### config.mk
export PLATFORM = ihp-sg13g2
export DESIGN_NAME = dmem_access
export DESIGN_NICKNAME = d
export VERILOG_FILES = /design/src/rtl/dmem_access.sv
export SDC_FILE = /design/constraint.sdc
export NUM_CORES = 1
export LEC_CHECK = 0
export ABC_AREA = 1
export BUFFER_PORTS_ARGS = -buffer_cell sg13g2_buf_2
export CORE_MARGIN = 20
export CORE_UTILIZATION = 40
export CTS_BUF_LIST = sg13g2_buf_4 sg13g2_buf_8
export DETAILED_ROUTE_END_ITERATION = 7
export GPL_TIMING_DRIVEN = 0
export HOLD_SLACK_MARGIN = 0.08
export PLACE_DENSITY_LB_ADDON = 0.08
export SLEW_MARGIN = 20
export SYNTH_ARGS = -nofsm -noshare
export SYNTH_HDL_FRONTEND = slang
export SYNTH_SLANG_ARGS = --single-unit
### constraint.sdc
create_clock -name clk -period 5.7 [get_ports clk]
set_clock_uncertainty 0.05 [all_clocks]
set_input_delay 1.14 -clock clk [delete_from_list [all_inputs] [get_ports clk]]
set_output_delay 1.14 -clock clk [all_outputs]
set_load 0.05 [all_outputs]
### src/rtl/dmem_access.sv
// Data-memory access stage: runs RV32I loads and stores for the MEM-stage
// instruction over a req/ready handshake. It stalls the pipeline while the
// access is outstanding and returns the aligned, extended load result on DDT.
module dmem_access #(
    parameter int TIMEOUT = 256
) (
    input  logic        clk,
    input  logic        rst,
    input  logic        start,
    input  logic [31:0] inst,
    input  logic [31:0] addr,
    input  logic [31:0] store_data,
    output logic        dmem_req,
    output logic        dmem_we,
    output logic [31:0] dmem_addr,
    output logic [3:0]  dmem_be,
    output logic [31:0] dmem_wdata,
    input  logic        dmem_ready,
    input  logic [31:0] dmem_rdata,
    output logic [31:0] DDT,
    output logic        stall,
    output logic        done,
    output logic        fault
);

    localparam logic [6:0] OP_LOAD  = 7'b0000011;
    localparam logic [6:0] OP_STORE = 7'b0100011;
    // The counter only needs to reach TIMEOUT-1; keep at least one bit when disabled.
    localparam int CW = (TIMEOUT > 1) ? $clog2(TIMEOUT + 1) : 1;

    typedef enum logic {IDLE, BUSY} state_t;

    state_t        state, state_nxt;
    logic [6:0]    opcode;
    logic [2:0]    func;
    logic          is_load, is_store, op_hit, legal, aligned, go, bad;
    logic [3:0]    be_nxt;
    logic [31:0]   wdata_nxt;
    logic [2:0]    func_q;
    logic [1:0]    off_q;
    logic          load_q;
    logic [CW-1:0] cnt;
    logic          tmo;
    logic [31:0]   word, ddt_nxt;
    logic          unused;

    assign opcode = inst[6:0];
    assign func   = inst[14:12];
    assign unused = ^{inst[31:15], inst[11:7]};

    // Decode the offered op: legality, alignment and the byte-lane pattern.
    always_comb begin
        is_load   = (opcode == OP_LOAD);
        is_store  = (opcode == OP_STORE);
        op_hit    = start && (is_load || is_store) && (state == IDLE);
        legal     = 1'b0;
        aligned   = 1'b1;
        be_nxt    = 4'b1111;
        wdata_nxt = store_data;
        if (is_load) begin
            case (func)
                3'b000, 3'b001, 3'b010, 3'b100, 3'b101: legal = 1'b1;
                default:                                legal = 1'b0;
            endcase
        end else if (is_store) begin
            case (func)
                3'b000, 3'b001, 3'b010: legal = 1'b1;
                default:                legal = 1'b0;
            endcase
        end
        case (func[1:0])
            2'b01:   aligned = ~addr[0];
            2'b10:   aligned = (addr[1:0] == 2'b00);
            default: aligned = 1'b1;
        endcase
        // Loads always fetch the whole word; only stores narrow the enables.
        if (is_store) begin
            case (func[1:0])
                2'b00: begin
                    be_nxt    = 4'b0001 << addr[1:0];
                    wdata_nxt = {4{store_data[7:0]}};
                end
                2'b01: begin
                    be_nxt    = 4'b0011 << {addr[1], 1'b0};
                    wdata_nxt = {2{store_data[15:0]}};
                end
                default: begin
                    be_nxt    = 4'b1111;
                    wdata_nxt = store_data;
                end
            endcase
        end
        go  = op_hit && legal && aligned;
        bad = op_hit && !(legal && aligned);
    end

    // Hold the pipeline from acceptance until the done cycle.
    assign stall = go || (state == BUSY);

    // Timeout fires on the last permitted BUSY cycle without ready.
    assign tmo = (TIMEOUT != 0) && (state == BUSY) && !dmem_ready
                 && (int'(cnt) == TIMEOUT - 1);

    // Next-state logic.
    always_comb begin
        state_nxt = state;
        case (state)
            IDLE:    if (go) state_nxt = BUSY;
            BUSY:    if (dmem_ready || tmo) state_nxt = IDLE;
            default: state_nxt = IDLE;
        endcase
    end

    // State register.
    always_ff @(posedge clk or posedge rst) begin
        if (rst) state <= IDLE;
        else     state <= state_nxt;
    end

    // Count consecutive BUSY cycles; cleared whenever BUSY is left or not yet entered.
    always_ff @(posedge clk or posedge rst) begin
        if (rst)                                        cnt <= '0;
        else if (state == BUSY && state_nxt == BUSY)    cnt <= cnt + 1'b1;
        else                                            cnt <= '0;
    end

    // Align the returned word to the latched byte offset and extend per func.
    always_comb begin
        word = dmem_rdata >> {off_q, 3'b000};
        case (func_q)
            3'b000:  ddt_nxt = {{24{word[7]}}, word[7:0]};
            3'b100:  ddt_nxt = {24'd0, word[7:0]};
            3'b001:  ddt_nxt = {{16{word[15]}}, word[15:0]};
            3'b101:  ddt_nxt = {16'd0, word[15:0]};
            default: ddt_nxt = word;
        endcase
    end

    // Handshake outputs, latched op context, load result and status pulses.
    always_ff @(posedge clk or posedge rst) begin
        if (rst) begin
            dmem_req   <= 1'b0;
            dmem_we    <= 1'b0;
            dmem_addr  <= '0;
            dmem_be    <= '0;
            dmem_wdata <= '0;
            DDT        <= '0;
            done       <= 1'b0;
            fault      <= 1'b0;
            func_q     <= '0;
            off_q      <= '0;
            load_q     <= 1'b0;
        end else begin
            done  <= 1'b0;
            fault <= 1'b0;
            if (state == IDLE) begin
                if (go) begin
                    dmem_req   <= 1'b1;
                    dmem_we    <= is_store;
                    dmem_addr  <= {addr[31:2], 2'b00};
                    dmem_be    <= be_nxt;
                    dmem_wdata <= wdata_nxt;
                    func_q     <= func;
                    off_q      <= addr[1:0];
                    load_q     <= is_load;
                end else if (bad) begin
                    done  <= 1'b1;
                    fault <= 1'b1;
                end
            end else begin
                if (dmem_ready) begin
                    dmem_req <= 1'b0;
                    done     <= 1'b1;
                    if (load_q) DDT <= ddt_nxt;
                end else if (tmo) begin
                    dmem_req <= 1'b0;
                    done     <= 1'b1;
                    fault    <= 1'b1;
                end
            end
        end
    end

endmodule
==> Word-level counts from Yosys, hierarchy flattened <==
Cells that the tools add are included.
{ "word_totals": {"register_bits": 118, "in_bits": 132, "output_inout_bits": 105, "elab_cells": 81} }
{ "op_classes": {"addsub": 1, "n_eq_ne": 13, "n_shift": 3, "n_mux": 25, "n_bitwise": 2, "n_reduce_logical": 24} }
{ "op_table": {"columns": ["cell", "count"], "rows": [
  ["$pmux W32 S4", 1],
  ["$pmux W32 S2", 1],
  ["$mux W32", 1],
  ["$shr A32 B5 Y32", 1],
  ["$mux W1", 17],
  ["$eq A3 B3 Y1 const B", 4],
  ["$add A9 B1 Y9 const B", 1],
  ["$eq A9 B9 Y1 const B", 1],
  ["$logic_and A1 B1 Y1", 9],
  ["$mux W9", 1],
  ["$pmux W4 S2", 1],
  ["$eq A7 B2 Y1 const B", 1],
  ["$eq A7 B6 Y1 const B", 1],
  ["$eq A3 B1 Y1 const B", 2],
  ["$logic_not A3 Y1", 2],
  ["$reduce_or A5 Y1", 1],
  ["$logic_not A2 Y1", 2],
  ["$mux W4", 1],
  ["$pmux W1 S2", 2],
  ["$reduce_and A2 Y1", 2],
  ["$shl A1 B2 Y4 const A", 1],
  ["$shl A2 B2 Y4 const A", 1],
  ["$eq A3 B2 Y1 const B", 1],
  ["$logic_or A1 B1 Y1", 3],
  ["8 further kinds", 10]
]} }

==> Logic depth before layout (Yosys ltp) <==
Gate-level depths: netlist of the first run.
{ "logic_depth": {"word_depth": 11, "depth_mapped": 11} }

==> Worst setup path before layout of the first run <==
No wires, ideal clock.
{ "synth_timing": {"kind": "in2out", "start": "input inst[13]", "end": "output stall", "arrival_ps": 1994, "setup_slack_ps": 2516, "cell_stages": 8, "path_buffers": 3, "path_cell_list": "buf_8 nor2_2 and2_1 nor3_1 nand3_1 buf_2 buf_2 nand2_1"} }
{ "synth_via": {"elab_chain_cells": 8} }
{ "synth_lines": {"columns": ["item", "line", "rtl"], "rows": [
  ["start: declaration", "10", "input logic [31:0] inst,"],
  ["$eq A3 B1 Y1 (tied with other cells)", "61, 66", null],
  ["$reduce_or A3 Y1", "66", "case (func)"],
  ["$mux W1", "66", null],
  ["$mux W1", "65", "end else if (is_store) begin"],
  ["$mux W1", "60", "if (is_load) begin"],
  ["$logic_and A1 B1 Y1", "93", "go = op_hit && legal && aligned;"],
  ["$logic_and A1 B1 Y1 *", "93", null],
  ["$logic_or A1 B1 Y1 *", "98", "assign stall = go || (state == BUSY);"],
  ["end: declaration", "21", "output logic stall,"]
]} }
Every way passes the cells marked *; elsewhere a longest branch is shown, timed or not.

==> Worst setup path in the final report of the first run <==
{ "layout_timing": {"start": "input inst[12]", "end": "output stall"} }
Same word-level chain as after synthesis.

==> results of run 1 <==
-- kinds of logic after synthesis --
| family | count (synthesis) | share of synthesized area, % |
|---|---|---|
| AND/OR/NAND/NOR | 187 | 14.3 |
| AO/OA/AOI/OAI | 165 | 15.3 |
| buffers and inverters | 112 | 9.33 |
| multiplexers | 30 | 5.25 |
| flip-flops | 118 | 55.8 |
| other | 1 | 0.0700 |
-- worst max-delay path: cells and delay by family --
| kind | cells | cell delay [ps] |
|---|---|---|
| buf+inv | 6 | 640 |
| simple gates | 5 | 380 |
-- routing by layer --
metal | track usage, % | up-vias
Metal5 | 0 | -
Metal4 | 0.376 | 0
Metal3 | 15.5 | 134
Metal2 | 22.7 | 2521
Metal1 | - | 2792
-- cell type report --
type,count,area [um^2]
timing repair buffer,267,2320
fill,1430,11000
sequential,118,5780
multi-input combinational,382,3610
buffer,39,553
inverter,73,414
tie,2,14.5
clock inverter,10,54.4
clock buffer,49,1160
-- where the power goes --
group	internal, mW	total (mW)	switching (mW)
Combinational	0.0803	0.237	0.157
Sequential	1.15	1.16	0.0132
Clock	0.632	0.930	0.297
-- cells in the final DEF (no fill, tap or decap), types with 46 or more instances in the layout --
| cell | count |
|---|---|
| a22oi_1 | 46 |
| nor2_1 | 74 |
| buf_1 | 72 |
| buf_8 | 55 |
| dfrbpq_1 | 118 |
| nand2_1 | 69 |
| o21ai_1 | 68 |
| inv_1 | 80 |
| buf_2 | 219 |
| a21oi_1 | 50 |
-- sequential cells by signal, indices dropped and copies added, names as in the netlist --
signal and flops:
DDT 32, dmem_wdata 32, dmem_addr 30, cnt 9, dmem_be 4, func_q 3, off_q 2, dmem_req 1
dmem_we 1, done 1, fault 1, load_q 1, state 1
-- worst paths after layout --
check,from,endpoint,slack [ps],depth (start not counted)
max in group asynchronous,rst,dmem_wdata[18],3520,7
max,inst[12],stall,2340,11
max reg2reg,state,dmem_addr[13],4020,7
min in group asynchronous,rst,DDT[22],1320,4
min reg2reg,cnt[8],cnt[8],230,2
min,cnt[8],cnt[8],230,2
-- through the flow --
stage          total power, mW  area (um^2)  hold WS, ps
2_1_floorplan             1.32        10400          208
3_3_place_gp              1.40        12300          218
5_1_grt                   2.41        13900          251
6_report                  2.33        13900          232
4_1_cts                   2.34        13900          230
3_5_place_dp              1.41        12700          222
==> impl_results.md, run 1 <==
- Pin count of the biggest net entering global routing: 17
- Initial antenna violation count: 0
- Final Non-Filler Cells: 940
- Ys Warns: 1
- Top cells by count, synth: dfrbpq_1 (118), nor2_1 (74), inv_1 (70), nand2_1 (69), o21ai_1 (68)
- Post-synthesis register bit count: 118
- Critical path's slowest cell: buf_1
- Post-route setup TNS: 0 ps
- Detail Route Antenna Nets: 0
- Fin crit period: 3360 ps
- Core area: 0.0249 mm^2
- Diode count: 0
- Global route overflow: 0
- CP dominant cell by count: buf_2
- Setup crit end kind: output pin
- Post-CTS Resized: 0
- Post-CTS setup buffer count: 0
- Mapped Avg Cell Area: 16.9 um^2
- Post-DP HPWL: 23,200 um
- Dpl ws: 2340 ps
- # setup viols final: 0
- Max Fclk: 297 MHz
- TritonCTS clock tree: built
- Die X: 201 um
- H-Tree Depth: 5
- Worst EP required: 4510 ps
- DR WL Metal4: 994 um
- Min-Delay Path Class: reg -> reg
- Nets: 1,064
- Synthesized area: 0.0104 mm^2
- Via count: 5,447
- Type of origin of the critical path: input port
- Critical Path, Cell by Cell: buf_2 -> inv_1 -> nor2_2 -> buf_1 -> and2_1 -> nor3_1 -> nand3_1 -> buf_2 -> buf_2 -> nand2_1 -> buf_2
- Cell at the root of the clock tree: buf_8
- CTS sink count: 118
- Routed len/inst: 30.1 um
- Largest area contributor in the netlist: dfrbpq_1
- Max-fanout violation count: 1
- Clk Latency, worst-skew pair: 300 ps
- Leak: 777 nW
- RD Place Congestion: 0.569
- Fin crit share: 59.0%
- Failing checks: fanout limit
- Clock Pin Slew Worst Setup and Hold Paths: 20 ps
- Post-route DRC: 0
- Status: finished with violations
- Peak supply drop: 0.00632 V
- First-pass GRT wire length: 42,000 um
- Worst-Margin Slew: 453 ps
- Setup ws final: 2340 ps
- Top Metal Used: Metal4
- Crit path arrival time: 2170 ps
- Vias per cell: 5.79
- DR iter-0 viols: 325
- Area grow syn2layout: 34.1%
- Final hold viol count: 0
- Top-count cell post-synth: dfrbpq_1
- Die Area: 0.0404 mm^2
- Placed Cells: 881
- Cts bufs inserted: 49
- Worst setup path class: in -> out
- Cells after synthesis: 613
- Distinct cells, synth: 30
- Max incr delay on CP: 150 ps
- Max-cap viol count: 0
- Relative slew slack: 81.9%
- Cell Pwr Density: 168 mW/mm^2
- Buffers added on ports: 211
- Ranking of synthesized cells by area: dfrbpq_1 (56%), o21ai_1 (6.0%), mux2_1 (5.3%), nor2_1 (5.2%), nand2_1 (4.8%)
- Final WL: 28,300 um
- Routed Metal2 length: 14,300 um
- CP max FO: 8
- Register area share after synthesis: 55.8%
- Vias in the first global route: 5,817
- Well-Tap Cells: 0
- Share of cells above drive strength 1: 31.9%
- Initial core utilization: 41.6%
- Metal3 WL: 13,100 um
- Hold_buf cts: 0
- Slew Viols, Final: 0
- Main flop type after synthesis: dfrbpq_1
- FP Rows: 41
- Area share of the largest cell type after synthesis: 55.8%
- Drt first pass iters: 4
- RSZ-0062 raised after global routing: false
- Clock Path Buffers: 3
- Die H: 201 um
- Io pins: 237
- Overall Global Routing Usage: 9.43%
- Core Util, Final: 55.8%
No activity file was read; power rests on OpenSTA's default activity.
==> inputs of run 2 (changes only) <==
==> constraint.sdc (replaced) <==
create_clock -name clk -period 2.7 [get_ports clk]
set_clock_uncertainty 0.05 [all_clocks]
set_input_delay 0.54 -clock clk [delete_from_list [all_inputs] [get_ports clk]]
set_output_delay 0.54 -clock clk [all_outputs]
set_load 0.05 [all_outputs]
==> impl_results.md, run 2 (synthesis gave the netlist of run 1 again) <==
- RSZ-0062 raised after global routing: false
- Max-cap viol count: 0 (unchanged)
- Clock Pin Slew Worst Setup and Hold Paths: 20 ps (about the same)
- Share of cells above drive strength 1: 32.0% (+0.11 points)
- Initial core utilization: 41.6% (unchanged)
- Worst Hold End: cnt[8]
- Clock power frac: 39.8% (about the same)
- Post-CTS setup buffer count: 0 (unchanged)
- Crit path arrival time: 1910 ps (-260 ps)
- Critical Path, Cell by Cell: buf_2 -> inv_1 -> nor2_2 -> buf_1 -> and2_1 -> nor3_1 -> nand3_1 -> buf_2 -> buf_2 -> buf_1 -> nand2_1 -> buf_2
- Max incr delay on CP: 220 ps (+70 ps)
- Die H: 201 um (unchanged)
- Vias in the first global route: 5,854 (+0.64%)
- CTS sink count: 118 (unchanged)
- TritonCTS clock tree: built
- Routed Metal2 length: 14,600 um (+2.3%)
- Worst-Margin Slew: 467 ps (+14.2 ps)
- Buffers added on ports: 211 (unchanged)
- Die X: 201 um (unchanged)
- DR iter-0 viols: 291 (-10%)
- CP bufs+invs: 7 (+1)
- Cell at the root of the clock tree: buf_8
- Metal3 WL: 13,300 um (+1.5%)
- Fin crit share: 92.6%
- Design Power: 4.92 mW (+110%)
- Cell Pwr Density: 353 mW/mm^2 (+110%)
- DR WL Metal4: 592 um (-40%)
- Diode count: 0 (unchanged)
- Min-Delay Path Class: reg -> reg
- Routed len/inst: 30.3 um (+0.43%)
- Nets: 1,064 (unchanged)
- Die Area: 0.0404 mm^2 (unchanged)
- Critical path's slowest cell: buf_1
- Max Fclk: 400 MHz
- Initial antenna violation count: 0 (unchanged)
- Status: finished with violations
- Core area: 0.0249 mm^2 (unchanged)
- Commonest non-fill, non-tap cell in the layout: buf_2
- Final WL: 28,400 um (+0.43%)
- Worst R2R Setup Slack: 990 ps (-3030 ps)
- Hold_buf cts: 0 (unchanged)
- H-Tree Depth: 5 (unchanged)
- Leak: 780 nW (+0.31%)
- Commonest non-fill, non-tap cells in the layout: buf_2 (219), dfrbpq_1 (118), inv_1 (79), nor2_1 (74), buf_1 (72)
- Peak supply drop: 0.0160 V (+150%)
- Relative slew slack: 81.4% (-0.57 points)
- FP Rows: 41 (unchanged)
- Worst reg2reg path depth: 7 (unchanged)
- Setup crit end kind: output pin
- Detail Route Antenna Nets: 0 (unchanged)
- Reg-to-reg endpoint: dmem_addr[19]
- Drt first pass iters: 4 (unchanged)
- First-pass GRT wire length: 42,000 um (about the same)
- Hold Slack: 228 ps (-3.32 ps)
- Cell internal pwr: 3.93 mW (+110%)
- Post-DP HPWL: 23,200 um (-0.16%)
- Max-fanout violation count: 1 (unchanged)
- Worst setup path class: in -> out
- # setup viols final: 0 (unchanged)
- Global route overflow: 0 (unchanged)
- Via count: 5,461 (+0.26%)
- P_sw: 0.982 mW (+110%)
- R2r startpoint: state
- Register share of total power: 50.0% (about the same)
- Final hold viol count: 0 (unchanged)
- RD Place Congestion: 0.564 (-0.77%)
- Overall Global Routing Usage: 9.42% (about the same)
- Vias per cell: 5.81 (+0.26%)
- Worst EP required: 2110 ps (-2400 ps)
- Area grow syn2layout: 34.1% (about the same)
- Comb power frac: 10.2% (about the same)
- Post-route DRC: 0 (unchanged)
- Pin count of the biggest net entering global routing: 17 (unchanged)
- Clk Latency, worst-skew pair: 300 ps (about the same)
- Switching share of power: 20.0% (-0.038 points)
- Biggest regs: DDT x32, dmem_wdata x32, dmem_addr x30
- CP dominant cell by count: buf_2
- Hold depth: 2 (unchanged)
- Cts bufs inserted: 49 (unchanged)
- Well-Tap Cells: 0 (unchanged)
- Type of origin of the critical path: input port
- Clock Path Buffers: 3 (unchanged)
- Failing checks: fanout limit
- Post-route setup TNS: 0 ps (unchanged)
- Io pins: 237 (unchanged)
- Post-CTS Resized: 0 (unchanged)
- Hold path start: cnt[8]
- Cell family with most CP delay: buffers and inverters
- CP max FO: 8 (unchanged)
- Slew Viols, Final: 0 (unchanged)
- Fin crit period: 2500 ps
## run 2: cell count changes in the layout (fill, tap and decap cells not counted)
cell / change
inv_1: -1
inv_2: +1
## run 2: layout make-up
| class | count | area, um^2 |
|---|---|---|
| timing repair buffer | 267 | 2320 |
| fill | 1422 | 11000 |
| multi-input combinational | 382 | 3610 |
| sequential | 118 | 5780 |
| tie | 2 | 14.5 |
| clock inverter | 10 | 54.4 |
| clock buffer | 49 | 1160 |
| inverter | 73 | 415 |
| buffer | 39 | 553 |
## run 2: layer usage
layer   track usage (%)  share of wire, %
Metal5                0                 0
Metal4                0               2.1
Metal3             15.6                47
Metal2             22.8                51
## run 2: per-stage QoR
stage / cell area [um^2] / instances / utilization (%) / worst slack (ps)
after floorplan: 10400 / 614 / - / 716
after global placement: 12300 / 825 / 49.3 / 392
after detailed placement: 12700 / 881 / 51.0 / 225
after CTS: 13900 / 940 / 55.8 / 202
after global routing: 13900 / 940 / 55.8 / 104
final: 13900 / 940 / 55.8 / 201
## run 2: worst max path at each step
stage	end	slack, ps	from	cells past startpoint
after CTS	stall	200	inst[12]	12
after global routing	stall	100	inst[12]	12
after floorplan	stall	720	inst[13]	8
final	stall	200	inst[12]	12
after global placement	dmem_wdata[20]	390	rst	2
after detailed placement	stall	220	inst[12]	12
## run 2: tightest hold or removal path: stages (launching register included)
cell	delay (ps)
dfrbpq_1	160
inv_1	40
nor3_1	40
## run 2: power groups by stage
stage / registers [mW] / logic, mW / clock network (mW)
after floorplan: 2.60 / 0.171 / 0
after global placement: 2.48 / 0.474 / 0
after detailed placement: 2.47 / 0.500 / 0
after CTS: 2.46 / 0.502 / 1.97
after global routing: 2.46 / 0.539 / 2.07
final: 2.46 / 0.501 / 1.96
